`src/rtl/beat_gen_pkg.sv`:
```
`default_nettype none
// ============================================================================
// Module   : beat_pkg
// Purpose  : Shared constants and helpers for the beat generator slice.
//            DEFAULT_PERIOD_32 - reset beat period (clocks)
//            DEFAULT_BAR_LEN   - beats per bar
//            clamp_period()    - maps a requested period of 0 to 1
// Revision : 1.0 - initial release
// ============================================================================
package beat_pkg;

    localparam int DEFAULT_PERIOD_32 = 32;
    localparam int DEFAULT_BAR_LEN   = 4;

    // Wide enough for any practical counter width; callers cast in and out.
    localparam int CLAMP_W = 64;

    // A zero period would never wrap, so it is treated as "every cycle".
    function automatic logic [CLAMP_W-1:0] clamp_period(input logic [CLAMP_W-1:0] p);
        return (p == '0) ? CLAMP_W'(1) : p;
    endfunction

endpackage
`default_nettype wire

```
`src/rtl/beat_gen_if.sv`:
```
`default_nettype none
// ============================================================================
// Module   : beat_gen_if
// Purpose  : Control/status bundle of the beat generator.
//            master : drives enable, period, period_load, restart
//                     and observes beat, bar, beat_idx, phase
//            slave  : the generator side (mirror directions)
// Revision : 1.0 - initial release
// ============================================================================
interface beat_gen_if
    import beat_pkg::*;
#(
    parameter int WIDTH   = 16,
    parameter int BAR_LEN = DEFAULT_BAR_LEN
);
    logic                       enable;
    logic [WIDTH-1:0]           period;
    logic                       period_load;
    logic                       restart;
    logic                       beat;
    logic                       bar;
    logic [$clog2(BAR_LEN)-1:0] beat_idx;
    logic [WIDTH-1:0]           phase;

    modport master (
        output enable, period, period_load, restart,
        input  beat, bar, beat_idx, phase
    );

    modport slave (
        input  enable, period, period_load, restart,
        output beat, bar, beat_idx, phase
    );
endinterface
`default_nettype wire

```
`src/rtl/beat_gen_mod_counter.sv`:
```
`default_nettype none
// ============================================================================
// Module   : mod_counter
// Purpose  : Counter 0..last with enable, synchronous clear and runtime
//            terminal value. wrap is high in the enabled cycle whose edge
//            returns the count to 0.
//   clock  : rising-edge clock
//   reset  : synchronous, active-low
//   en     : advance one step
//   clr    : synchronous clear (wins over en)
//   last   : terminal count (modulus - 1)
//   count  : registered count
//   wrap   : combinational wrap indicator
// Revision : 1.0 - initial release
// ============================================================================
module mod_counter #(
    parameter int WIDTH = 16
) (
    input  wire logic             clock,
    input  wire logic             reset,
    input  wire logic             en,
    input  wire logic             clr,
    input  wire logic [WIDTH-1:0] last,
    output logic      [WIDTH-1:0] count,
    output logic                  wrap
);

    logic [WIDTH-1:0] count_q;
    logic [WIDTH-1:0] count_d;

    always_comb begin
        // >= rather than == keeps the counter bounded should last ever drop
        // below the current count.
        wrap    = en && (count_q >= last);
        count_d = count_q;
        if (clr) begin
            count_d = '0;
        end else if (wrap) begin
            count_d = '0;
        end else if (en) begin
            count_d = count_q + WIDTH'(1);
        end
    end

    always_ff @(posedge clock) begin
        if (!reset) begin
            count_q <= '0;
        end else begin
            count_q <= count_d;
        end
    end

    assign count = count_q;

endmodule
`default_nettype wire

```
`src/rtl/beat_gen.sv`:
```
`default_nettype none
// ============================================================================
// Module   : beat_gen
// Purpose  : Tempo/beat generator. Emits a one-cycle beat every P enabled
//            clocks and a bar pulse on each downbeat of a BAR_LEN-beat bar.
//            P can be reprogrammed at run time; the change lands on the next
//            beat boundary so the beat in progress is never cut short.
//   clock  : rising-edge clock
//   reset  : synchronous, active-low
//   bus    : beat_gen_if slave (enable, period, period_load, restart in;
//            beat, bar, beat_idx, phase out - all outputs registered)
// Revision : 1.0 - initial release
// ============================================================================
module beat_gen
    import beat_pkg::*;
#(
    parameter int WIDTH          = 16,
    parameter int BAR_LEN        = DEFAULT_BAR_LEN,
    parameter int DEFAULT_PERIOD = DEFAULT_PERIOD_32
) (
    input  wire logic clock,
    input  wire logic reset,
    beat_gen_if.slave bus
);

    localparam int IDX_W = $clog2(BAR_LEN);

    logic [WIDTH-1:0] p_q,    p_d;      // active period
    logic [WIDTH-1:0] pn_q,   pn_d;     // pending period
    logic             pv_q,   pv_d;     // pending valid
    logic             beat_q, beat_d;
    logic             bar_q,  bar_d;

    logic [WIDTH-1:0] w_period_clamped;
    logic [WIDTH-1:0] w_phase_last;
    logic [WIDTH-1:0] w_phase;
    logic             w_phase_wrap;
    logic [IDX_W-1:0] w_idx;
    logic             w_idx_wrap;
    logic             w_wrap_ev;

    assign w_period_clamped = WIDTH'(clamp_period(CLAMP_W'(bus.period)));
    assign w_phase_last     = p_q - WIDTH'(1);

    // Restart overrides a coincident wrap: no pulse, no bar advance.
    assign w_wrap_ev = w_phase_wrap && !bus.restart;

    mod_counter #(
        .WIDTH (WIDTH)
    ) u_phase_ctr (
        .clock (clock),
        .reset (reset),
        .en    (bus.enable),
        .clr   (bus.restart),
        .last  (w_phase_last),
        .count (w_phase),
        .wrap  (w_phase_wrap)
    );

    mod_counter #(
        .WIDTH (IDX_W)
    ) u_idx_ctr (
        .clock (clock),
        .reset (reset),
        .en    (w_wrap_ev),
        .clr   (bus.restart),
        .last  (IDX_W'(BAR_LEN - 1)),
        .count (w_idx),
        .wrap  (w_idx_wrap)
    );

    always_comb begin
        p_d    = p_q;
        pn_d   = pn_q;
        pv_d   = pv_q;
        beat_d = 1'b0;
        bar_d  = 1'b0;
        if (bus.restart) begin
            // A load in the restart cycle is newer than any pending value.
            if (bus.period_load) begin
                p_d  = w_period_clamped;
                pn_d = w_period_clamped;
                pv_d = 1'b0;
            end else if (pv_q) begin
                p_d  = pn_q;
                pv_d = 1'b0;
            end
        end else begin
            if (w_wrap_ev) begin
                beat_d = 1'b1;
                bar_d  = w_idx_wrap;
                if (pv_q) begin
                    p_d  = pn_q;
                    pv_d = 1'b0;
                end
            end
            // Applied after the wrap so a coincident load stays pending
            // for the following beat.
            if (bus.period_load) begin
                pn_d = w_period_clamped;
                pv_d = 1'b1;
            end
        end
    end

    always_ff @(posedge clock) begin
        if (!reset) begin
            p_q    <= WIDTH'(DEFAULT_PERIOD);
            pn_q   <= WIDTH'(DEFAULT_PERIOD);
            pv_q   <= 1'b0;
            beat_q <= 1'b0;
            bar_q  <= 1'b0;
        end else begin
            p_q    <= p_d;
            pn_q   <= pn_d;
            pv_q   <= pv_d;
            beat_q <= beat_d;
            bar_q  <= bar_d;
        end
    end

    assign bus.beat     = beat_q;
    assign bus.bar      = bar_q;
    assign bus.beat_idx = w_idx;
    assign bus.phase    = w_phase;

endmodule
`default_nettype wire

```
`src/flat_wrapper.sv`:
```
// flat-port wrapper written by rule: the top's interface ports become plain ports
module beat_gen_flat import beat_pkg::*;
#(
    parameter int WIDTH          = 16,
    parameter int BAR_LEN        = DEFAULT_BAR_LEN,
    parameter int DEFAULT_PERIOD = DEFAULT_PERIOD_32
)
  (clock, reset, bus_enable, bus_period, bus_period_load, bus_restart, bus_beat, bus_bar, bus_beat_idx, bus_phase);
  beat_gen_if #(.WIDTH(WIDTH), .BAR_LEN(BAR_LEN)) bus_i ();
  input  wire logic clock;
  input  wire logic reset;
  input wire logic [$bits(bus_i.enable)-1:0] bus_enable;
  input wire logic [$bits(bus_i.period)-1:0] bus_period;
  input wire logic [$bits(bus_i.period_load)-1:0] bus_period_load;
  input wire logic [$bits(bus_i.restart)-1:0] bus_restart;
  output wire logic [$bits(bus_i.beat)-1:0] bus_beat;
  output wire logic [$bits(bus_i.bar)-1:0] bus_bar;
  output wire logic [$bits(bus_i.beat_idx)-1:0] bus_beat_idx;
  output wire logic [$bits(bus_i.phase)-1:0] bus_phase;
  assign bus_i.enable = bus_enable;
  assign bus_i.period = bus_period;
  assign bus_i.period_load = bus_period_load;
  assign bus_i.restart = bus_restart;
  assign bus_beat = bus_i.beat;
  assign bus_bar = bus_i.bar;
  assign bus_beat_idx = bus_i.beat_idx;
  assign bus_phase = bus_i.phase;
  beat_gen #(.WIDTH(WIDTH), .BAR_LEN(BAR_LEN), .DEFAULT_PERIOD(DEFAULT_PERIOD)) u_core (.clock(clock), .reset(reset), .bus(bus_i));
endmodule
```
`config.mk`:
```
export PLATFORM = asap7
export DESIGN_NAME = beat_gen_flat
export DESIGN_NICKNAME = d
export VERILOG_FILES = /design/src/rtl/beat_gen_pkg.sv /design/src/rtl/beat_gen_if.sv /design/src/rtl/beat_gen_mod_counter.sv /design/src/rtl/beat_gen.sv /design/src/flat_wrapper.sv
export SDC_FILE = /design/constraint.sdc
export NUM_CORES = 1
export LEC_CHECK = 0
export BUFFER_PORTS_ARGS = -buffer_cell BUFx2_ASAP7_75t_R
export CAP_MARGIN = 15
export CORE_MARGIN = 1
export CORE_UTILIZATION = 35
export CORNER = TC
export DETAILED_ROUTE_END_ITERATION = 12
export PLACE_DENSITY = 0.5
export SYNTH_ARGS = -nofsm -noshare
export SYNTH_HDL_FRONTEND = slang
export SYNTH_SLANG_ARGS = --single-unit
export TNS_END_PERCENT = 10
```
`constraint.sdc`:
```
# times in ps, capacitances in fF
create_clock -name clock -period 550 [get_ports clock]
set_clock_uncertainty 15 [all_clocks]
set_input_delay 110 -clock clock [delete_from_list [all_inputs] [get_ports clock]]
set_output_delay 110 -clock clock [all_outputs]
set_load 1 [all_outputs]
```
-- Word level (Yosys, flattened, before mapping)
Cells that the tools add are included.
- register bits after elaboration: 53
- logic and storage cells: 33
- $add $sub $neg: 3
- magnitude comparators: 2
- multiplexer cells: 8
- bitwise logic cells: 2
- reduce and logical (&&, ||, !) cells: 11
- operator list (kind ; number):
    16-bit 2-to-1 mux ; 5
    16-bit by 1-bit adder with 16-bit output, second input constant ; 1
    16-bit >= comparator ; 1
    16-bit logical NOT ; 1
    16-bit by 1-bit subtractor with 16-bit output, second input constant ; 1
    3-bit OR reduction ; 3
    2-bit nonzero test ; 2
    1-bit logical AND ; 3
    1-bit 2-to-1 mux ; 3
    2-bit by 1-bit adder with 2-bit output, second input constant ; 1
    2-bit >= comparator, second input constant ; 1
    1-bit NOT ; 2
    2-bit OR reduction ; 1
    1-bit logical NOT ; 1

-- Logic depth before layout (Yosys ltp)
Gate-level depths: netlist of the first run.
- depth in word-level cells: 6
- mapped depth: 12
- mapped depth without buffers: 9

-- Modules after synthesis
From an unflattened synthesis of the first run, not the netlist that was laid out.
- cells, all modules: 348
- area total of the unflattened synthesis: 45.650 um^2
- by module, submodules not included (module ; instances ; cells each ; area each (um^2)):
    beat_gen ; 1 ; 196 ; 26.521
    mod_counter (u_core.u_phase_ctr) ; 1 ; 135 ; 17.219
    mod_counter (u_core.u_idx_ctr) ; 1 ; 17 ; 1.910

-- Worst setup path before layout of the first run
OpenSTA, ideal clock, no wires.
- path kind: reg2reg
- start: register u_core.p_q[1]
- end: register u_core.p_q[10]
- library setup time: 6.8 ps
- arrival: 444.5 ps
- required time: 528.2 ps
- setup slack: 83.7 ps
- cell stages (with the launch flop): 12
- cell sequence: DFFHQNx1 -> AND4x1 -> BUFx3 -> AND2x2 -> AND5x1 -> XNOR2x2 -> AO21x1 -> OR5x1 -> NOR3x1 -> NOR3x1 -> BUFx3 -> OA211x2
- word-level cells in the longest chain between the ends: 5
- ends and longest elaborated chain (what ; line ; RTL):
    start, declared ; beat_gen.sv:28 ; logic [WIDTH-1:0] p_q, p_d;
    start signal, assigned ; beat_gen.sv:108 ; p_q <= WIDTH'(DEFAULT_PERIOD);
    start signal, assigned ; beat_gen.sv:114 ; p_q <= p_d;
    16-bit by 1-bit subtractor with 16-bit output ; beat_gen.sv:43 ; assign w_phase_last = p_q - WIDTH'(1);
    16-bit >= comparator ; beat_gen_mod_counter.sv:34 ; wrap = en && (count_q >= last);
    1-bit logical AND ; beat_gen_mod_counter.sv:34 ;
    1-bit logical AND ; beat_gen.sv:46 ; assign w_wrap_ev = w_phase_wrap && !bus.restart;
    2-bit nonzero test (no source line) ; - ;
No other way between the ends.
A chain may end at the register's enable or synchronous reset.

-- Worst setup path in the final report of the first run
- start: register u_core.p_q[1]
- end: register u_core.u_phase_ctr.count_q[10] (netlist: u_core.u_phase_ctr.count[10])
- word-level cells in the longest chain between the ends: 4
- ends and longest elaborated chain (what ; line ; RTL):
    16-bit by 1-bit subtractor with 16-bit output ; beat_gen.sv:43 ;
    16-bit >= comparator ; beat_gen_mod_counter.sv:34 ;
    1-bit logical AND ; beat_gen_mod_counter.sv:34 ;
    3-bit OR reduction (no source line) ; - ;
    end signal, assigned ; beat_gen_mod_counter.sv:49 ; count_q <= count_d;
    end, declared ; beat_gen_mod_counter.sv:28 ; logic [WIDTH-1:0] count_q;
No other way between the ends.

==> results of run 1 <==
## placed cells by master, fill, tap and decap left out, drive strengths merged
cell / instances
OAI21: 9
OR3: 30
OA21: 4
OR4: 23
OR2: 6
AND5: 3
AOI22: 1
AND3: 17
AOI211: 5
BUF: 53
AND4: 10
XNOR2: 15
OA211: 32
DFFHQN: 53
INV: 57
NOR2: 8
OR5: 4
MAJ: 4
NAND2: 31
AO21: 29
OAI22: 2
AOI21: 3
AO221: 1
AND2: 11
NAND3: 3
AOI221: 1
AO32: 1
OA31: 1
XOR2: 1
NOR3: 3
## per-stage QoR
step                hold WS (ps)   power, W  std cells  cell area [um^2]
global placement           49.09  0.0001848        499             51.45
CTS                        48.79  0.0002422        505             52.17
detailed placement         48.96  0.0001852        499             51.45
finish                     48.20  0.0002394        505             52.17
global route               51.57  0.0002485        505             52.17
floorplan                  47.37  0.0001776        393             47.52
## logic make-up after synthesis
family / share of synthesized area
AND/OR/NAND/NOR: 0.3022
adder cells (fa/ha/maj): 0.01105
AO/OA/AOI/OAI: 0.2120
XOR/XNOR: 0.05400
buffers and inverters: 0.09543
flip-flops: 0.3253
## critical path, stage by stage, from the launching register on
cell      delay, ps
DFFHQNx1         71
AND4x1           51
BUFx3            31
AND4x2           50
AOI211x1         29
OR3x1            43
OR3x1            33
AOI221x1         25
OA31x2           52
AND3x4           45
AND3x2           34
## power groups by stage
stage	logic [W]	registers, W	clock network, W
2_1_floorplan	0.0000490	0.000129	0
3_3_place_gp	0.0000550	0.000130	0
3_5_place_dp	0.0000553	0.000130	0
4_1_cts	0.0000554	0.000125	0.0000618
5_1_grt	0.0000581	0.000125	0.0000649
6_report	0.0000549	0.000125	0.0000595
## synth_stat cells
master | count | area, um^2
BUFx2 | 18 | 1.312
OA21x2 | 4 | 0.4082
OAI22x1 | 2 | 0.2916
BUFx3 | 5 | 0.4374
OAI21x1 | 9 | 1.050
OR4x1 | 23 | 2.347
AO221x1 | 1 | 0.1458
AND3x1 | 12 | 1.050
AND5x1 | 3 | 0.3499
OR3x1 | 30 | 2.624
INVx1 | 57 | 2.493
AND4x2 | 2 | 0.2333
AOI22x1 | 1 | 0.1458
XNOR2x2 | 15 | 2.406
DFFHQNx1 | 53 | 15.45
AND4x1 | 8 | 0.8165
NOR3x1 | 3 | 0.4811
XOR2x2 | 1 | 0.1604
NAND3x1 | 3 | 0.4811
BUFx6f | 2 | 0.2916
NAND2x1 | 31 | 2.712
OA211x2 | 32 | 3.732
AOI211x1 | 5 | 0.8748
AO32x1 | 1 | 0.1166
AND2x2 | 11 | 0.9623
OR2x2 | 6 | 0.5249
OR5x1 | 4 | 0.4666
MAJx2 | 4 | 0.5249
AOI221x1 | 1 | 0.2041
OA31x2 | 1 | 0.2187
AOI21x1 | 3 | 0.3499
AND3x2 | 4 | 0.4082
AO21x1 | 29 | 2.537
AND3x4 | 1 | 0.2041
NOR2x1 | 8 | 0.6998
## how the worst max path moves through the flow
stage,endpoint
finish,u_core.u_phase_ctr.count[10]
global route,u_core.u_phase_ctr.count[10]
CTS,u_core.u_phase_ctr.count[10]
detailed placement,u_core.u_phase_ctr.count[15]
global placement,u_core.u_phase_ctr.count[15]
floorplan,u_core.p_q[10]
## layer usage
layer / up-vias / track usage / wire (um)
M1: 1432 / - / -
M2: 1812 / 0.1471 / 427
M3: 72 / 0.1182 / 418
M4: 27 / 0.02493 / 46
M5: 0 / 0.01668 / 23
M6: 0 / 0 / 0
M7: - / 0 / 0
## sequential cells by signal, indices dropped and copies added (netlist names)
| name | flops |
|---|---|
| u_core.u_phase_ctr.count | 16 |
| u_core.bus.beat | 1 |
| u_core.bus.bar | 1 |
| u_core.pn_q | 16 |
| u_core.u_idx_ctr.count | 2 |
| u_core.p_q | 16 |
| u_core.pv_q | 1 |
## cell type report
type / count / area [um^2] / area share
inverters: 57 / 2.493 / 0.04779
repair buffers: 47 / 3.528 / 0.06764
well taps: 84 / 2.449 / 0.04695
flip-flops and latches: 53 / 15.45 / 0.2963
clock buffers: 6 / 0.7144 / 0.01369
multi-input cells: 258 / 27.53 / 0.5277
==> results.py, run 1 <==
metrics = {
    "pwr": {
        "power_frac_seq": 0.522,
        "swShare": 0.2813,
        "p_comb_frac": 0.229,
        "clkPwrFrac": 0.248,
        "power_density_mw_per_mm2": 4589,
        "leakagePower_nw": 46.47,
        "peakVddDrop_v": 0.001515,
        "p_int_w": 0.0001720,
        "p_sw_w": 0.00006733,
    },
    "critical_path": {
        "critPathArrivalTime_ps": 531,
        "rrSetupSlack_ps": 53,
        "critical_path_required_ps": 584,
        "cp-startpoint": "u_core.p_q[1]",
        "reg2reg_depth": 10,
        "cp-end-kind": "flip-flop",
        "r2r-start": "u_core.p_q[1]",
        "cp_max_fo": 16,
        "r2r-end": "u_core.u_phase_ctr.count[10]",
        "path_class": "reg -> reg",
        "start_kind": "flip-flop",
    },
    "layout": {
        "fill_cells": 714,
        "final_core_util": 0.3962,
        "syn2layout_area_growth_pct": 9.789,
        "n_antenna_cell": 0,
        "drive_above_1_share": 0.3183,
        "nNetsFinal": 443,
    },
    "clock_network": {
        "clockBufferDepth": 2,
        "cts_buffers": 5,
        "clk_pin_slew_ps": 28,
        "cts_resized": 0,
        "clockRootBuffer": "BUFx4",
        "htree_num_levels": 2,
        "cts_tree": "built",
        "cts_setup_buffers": 0,
        "cts_hold_buf": 0,
        "clk_latency_ps": 60,
        "cts.sinks": 53,
    },
    "die": {
        "die_w_um": 13.65,
        "start_util": 0.3609,
        "die-area_um2": 186.4,
        "fp-row-count": 42,
        "die_y_um": 13.65,
        "io-pin-count": 41,
        "design.core.area_um2": 131.7,
    },
    "global_route": {
        "gr-usage-all-layers": 0.06283,
        "grt_pass1_vias": 3218,
        "grt-ovfl-total": 0,
        "grt_max_degree": 50,
        "grt_first_pass_wirelength_um": 1480,
    },
    "synthesis": {
        "syn_area_per_cell_um2": 0.1209,
        "ys_types": 35,
        "syn-num-nets": 414,
        "yosysWarnings": 1,
        "netlist_area_um2": 47.52,
        "synth_seq_cells": 53,
        "synth_cells": 393,
        "ys_seq_area_frac": 0.3253,
    },
    "sta": {
        "hold_viol_final": 0,
        "post-route-min-period_ps": 496.7,
        "slew_headroom": 0.2060,
        "period_share": 0.9031,
        "tightest_slew_ps": 254.1,
        "rsz0062_at_grt": "no",
        "timing.setup.tns_ps": 0,
        "fin_ws_ps": 53.30,
        "setup_viol": 0,
        "fmax_mhz": 2013,
        "drv_slew": 0,
    },
    "route": {
        "first_pass_iters": 4,
        "wirelength_um": 915,
        "drtIter0Drc": 98,
        "vias": 3343,
        "wire_per_inst_um": 1.812,
        "vias_per_cell": 6.620,
        "drc": 0,
        "antenna_left": 0,
    },
    "placed_design": {
        "routabilityCongestion": 0.5464,
        "dp_slack_ps": 45.32,
        "portBuffers": 40,
        "place_hpwl_um": 684,
    },
    "worst_hold_path": {
        "hold_path.class": "reg -> reg",
        "hold_end": "u_core.pn_q[5]",
        "hold_start": "u_core.pn_q[5]",
        "hold_depth": 2,
    },
    "status": {
        "outcome": "complete, no violations",
    },
    "flow_run": {
        "max_cap_violations": 0,
    },
}
Note: power is estimated with default switching activity, not from simulation.
==> run 2, diff against run 1 <==
- CORE_MARGIN: 1 -> 1.5
- clock period: 550 -> 596 ps (I/O delays scaled with it)
==> results.py, run 2 (synthesis gave the netlist of run 1 again) <==
metrics = {
    "clock_network": {
        "clockRootBuffer": "BUFx4",
        "cts_setup_buffers": 0,
        "cts_resized": 0,
        "cts_hold_buf": 0,
        "cts.sinks": 53,
        "cts_buffers": 5,
        "clk_latency_ps": 63,
        "clockBufferDepth": 2,
        "clk_pin_slew_ps": 33,
        "htree_num_levels": 2,
        "cts_tree": "built",
    },
    "critical_path": {
        "critPathArrivalTime_ps": 532,
        "start_kind": "flip-flop",
        "critical_path_required_ps": 631,
        "cp-end-kind": "flip-flop",
        "path_class": "reg -> reg",
        "cp_max_fo": 16,
    },
    "layout": {
        "final_cell_mix": "INVx1 (57), DFFHQNx1 (53), BUFx2 (40), OA211x2 (32), NAND2x1 (31)",
        "fin_cells": 502,
        "nNetsFinal": 438,
        "fill_cells": 679,
        "syn2layout_area_growth_pct": 9.144,
        "multi_input_area_um2": 27.53,
        "design_area_um2": 51.86,
        "drive_above_1_share": 0.3134,
        "n_antenna_cell": 0,
        "final_common_cell": "INVx1",
        "ff_latch_area_um2": 15.45,
    },
    "pwr": {
        "leakagePower_nw": 45.87,
        "power_density_mw_per_mm2": 4302,
        "peakVddDrop_v": 0.001279,
    },
    "sta": {
        "timing.setup.tns_ps": 0,
        "period_share": 0.8336,
        "rsz0062_at_grt": "no",
        "slew_headroom": 0.2046,
        "tightest_slew_ps": 254.5,
        "hold_viol_final": 0,
        "fmax_mhz": 2013,
        "drv_slew": 0,
        "fin_ws_ps": 99.18,
        "setup_viol": 0,
        "post-route-min-period_ps": 496.8,
    },
    "placed_design": {
        "place_inst": 494,
        "postPlaceCellArea_um2": 51.02,
        "place_hpwl_um": 692.1,
        "portBuffers": 40,
        "dp_slack_ps": 88.73,
        "routabilityCongestion": 0.5146,
    },
    "route": {
        "wire_per_inst_um": 1.857,
        "drc": 0,
        "antenna_left": 0,
        "first_pass_iters": 4,
        "vias": 3279,
        "vias_per_cell": 6.532,
        "wirelength_um": 932,
        "drtIter0Drc": 61,
    },
    "die": {
        "fp-row-count": 42,
        "start_util": 0.3609,
        "die_y_um": 14.65,
        "die-area_um2": 214.7,
        "design.core.area_um2": 131.7,
        "die_w_um": 14.65,
        "io-pin-count": 41,
    },
    "worst_hold_path": {
        "hold_path.class": "reg -> reg",
    },
    "global_route": {
        "gr-usage-all-layers": 0.05460,
        "grt-ovfl-total": 0,
        "grt_pass1_vias": 3105,
        "grt_max_degree": 50,
        "grt_first_pass_wirelength_um": 1499,
    },
    "status": {
        "outcome": "complete, no violations",
    },
    "flow_run": {
        "max_cap_violations": 0,
    },
}
==> run 2: changes by cell type in the layout (fill, tap and decap cells not counted) <==
cell,previous run,this run
BUFx3,7,2
BUFx10,1,0
BUFx4f,0,1
INVx5,0,1
INVx6,0,1
==> run 2: worst paths after layout <==
path         slack (ps)                           end  cells past startpoint            from
max reg2reg          99  u_core.u_phase_ctr.count[10]                      9   u_core.p_q[1]
min reg2reg          49                u_core.pn_q[5]                      2  u_core.pn_q[5]
max                  99  u_core.u_phase_ctr.count[10]                      9   u_core.p_q[1]
min                  49                u_core.pn_q[5]                      2  u_core.pn_q[5]
==> run 2: area by class of cell <==
class,instances,share of cell area
multi-input cells,258,0.5308
repair buffers,42,0.05960
clock buffers,6,0.01209
clock inverters,2,0.004217
well taps,84,0.04723
inverters,57,0.04807
flip-flops and latches,53,0.2980
==> run 2: worst max-delay path, stage by stage (launching register included) <==
cell,delay [ps]
DFFHQNx1,72
AND4x1,68
AND4x2,59
AOI211x1,28
OR3x1,44
OR3x1,33
AOI221x1,26
OA31x2,51
AND3x4,44
AND3x2,34
==> run 2: layer usage <==
metal	vias to the layer above	routed length, um	track usage	share of wire
M7	-	0	0	0
M6	0	0	0	0
M5	0	20	0.01595	0.021
M4	24	49	0.01890	0.053
M3	96	427	0.1026	0.46
M2	1735	435	0.1291	0.47
M1	1424	-	-	-
==> run 2: per-stage QoR <==
| step | hold WS, ps | total power, W | util |
|---|---|---|---|
| final | 49.17 | 0.0002231 | 0.3939 |
| after global placement | 48.83 | 0.0001690 | 0.3875 |
| after detailed placement | 49.28 | 0.0001693 | 0.3875 |
| after floorplan | 47.37 | 0.0001639 | - |
| after CTS | 48.90 | 0.0002252 | 0.3939 |
| after global routing | 53.35 | 0.0002312 | 0.3939 |
==> run 2: where the power goes <==
part           switching, W   total, W  internal, W
clock network     0.0000380  0.0000587    0.0000207
registers        0.00000626   0.000116     0.000110
logic             0.0000231  0.0000480    0.0000250
==> run 3, diff against run 2 <==
- clock period: 596 -> 510 ps (I/O delays scaled with it)
==> results.py, run 3 (synthesis gave the netlist of run 1 again) <==
metrics = {
    "die": {
        "die_w_um": 14.65,
        "io-pin-count": 41,
        "design.core.area_um2": 131.7,
        "fp-row-count": 42,
        "die_y_um": 14.65,
        "die-area_um2": 214.7,
        "start_util": 0.3609,
    },
    "sta": {
        "fin_ws_ps": 26.50,
        "setup_viol": 0,
        "hold_viol_final": 0,
        "slew_headroom": 0.4796,
        "period_share": 0.9480,
        "drv_slew": 0,
        "tightest_slew_ps": 166.5,
        "post-route-min-period_ps": 483.5,
        "rsz0062_at_grt": "no",
        "fmax_mhz": 2068,
        "timing.setup.tns_ps": 0,
    },
    "clock_network": {
        "cts_buffers": 5,
        "clockRootBuffer": "BUFx4",
        "cts_tree": "built",
        "clockBufferDepth": 2,
        "cts_setup_buffers": 0,
        "cts_hold_buf": 0,
        "clk_pin_slew_ps": 32,
        "cts.sinks": 53,
        "clk_latency_ps": 62,
        "cts_resized": 0,
        "htree_num_levels": 2,
    },
    "route": {
        "vias": 3421,
        "wire_per_inst_um": 1.841,
        "antenna_left": 0,
        "wirelength_um": 941,
        "vias_per_cell": 6.695,
        "wl_m3_um": 433,
        "wl_m4_um": 56,
        "drc": 0,
        "top_layer": "M5",
        "wl_m2_um": 424,
        "drtIter0Drc": 110,
        "first_pass_iters": 3,
    },
    "pwr": {
        "power_density_mw_per_mm2": 5271,
        "peakVddDrop_v": 0.001764,
        "leakagePower_nw": 47.78,
    },
    "critical_path": {
        "critPathArrivalTime_ps": 518,
        "cp_max_fo": 16,
        "critical_path_required_ps": 545,
        "start_kind": "flip-flop",
        "cp-end-kind": "flip-flop",
        "path_class": "reg -> reg",
    },
    "global_route": {
        "gr-usage-all-layers": 0.05454,
        "grt_pass1_vias": 3160,
        "grt_first_pass_wirelength_um": 1505,
        "grt-ovfl-total": 0,
        "grt_max_degree": 50,
    },
    "layout": {
        "final_core_util": 0.4040,
        "final_cell_mix": "INVx1 (57), DFFHQNx1 (53), BUFx2 (40), OA211x2 (32), NAND2x1 (31)",
        "n_antenna_cell": 0,
        "final_common_cell": "INVx1",
        "multi_input_area_um2": 27.53,
        "fill_cells": 685,
        "nNetsFinal": 447,
        "syn2layout_area_growth_pct": 11.94,
        "design_area_um2": 53.19,
        "ff_latch_area_um2": 15.45,
        "drive_above_1_share": 0.3279,
    },
    "status": {
        "outcome": "complete, no violations",
    },
    "flow_run": {
        "max_cap_violations": 0,
    },
    "placed_design": {
        "routabilityCongestion": 0.5108,
        "postPlaceCellArea_um2": 51.80,
        "portBuffers": 40,
        "place_hpwl_um": 709.4,
        "dp_slack_ps": 24.21,
    },
    "worst_hold_path": {
        "hold_path.class": "reg -> reg",
    },
}
-- run 3: area by class of cell --
| type | instances | area share |
|---|---|---|
| clock buffer | 7 | 0.02001 |
| tap | 84 | 0.04605 |
| inverter | 57 | 0.04688 |
| clock inverter | 1 | 0.006031 |
| multi-input combinational | 258 | 0.5175 |
| timing repair buffer | 51 | 0.07292 |
| sequential | 53 | 0.2906 |
-- run 3: metrics by stage --
step / instances / power [W] / hold slack (ps)
3_3_place_gp: 503 / 0.0001998 / 48.89
4_1_cts: 511 / 0.0002826 / 48.60
3_5_place_dp: 503 / 0.0002000 / 49.12
2_1_floorplan: 393 / 0.0001916 / 47.37
6_report: 511 / 0.0002803 / 48.27
5_1_grt: 511 / 0.0002897 / 50.69
-- run 3: worst paths after layout --
path                            slack [ps]            from  cells after the start              to
worst max-delay path                    27   u_core.p_q[0]                      9   u_core.p_q[9]
worst min-delay path                    48  u_core.pn_q[5]                      2  u_core.pn_q[5]
worst max register to register          27   u_core.p_q[0]                      9   u_core.p_q[9]
worst min register to register          48  u_core.pn_q[5]                      2  u_core.pn_q[5]
-- run 3: power by group --
part	leakage [nW]	switching, W	total [W]	internal, W
logic	34.4	0.0000295	0.0000604	0.0000308
registers	11.8	0.00000532	0.000134	0.000129
clock network	1.59	0.0000436	0.0000860	0.0000424
-- run 3: critical path, stage by stage, from the launching register on --
cell and delay, ps:
DFFHQNx1 69, AND4x1 52, AND2x2 35, AND5x1 49, XNOR2x2 40, OA21x2 27
OA211x2 36, AO21x1 41, NOR3x1 59, OA211x2 47
-- run 3: per-layer routing --
| layer | up-vias | track usage |
|---|---|---|
| M7 | - | 0 |
| M6 | 0 | 0 |
| M5 | 0 | 0.01768 |
| M4 | 28 | 0.01816 |
| M3 | 120 | 0.1027 |
| M2 | 1831 | 0.1278 |
| M1 | 1442 | - |
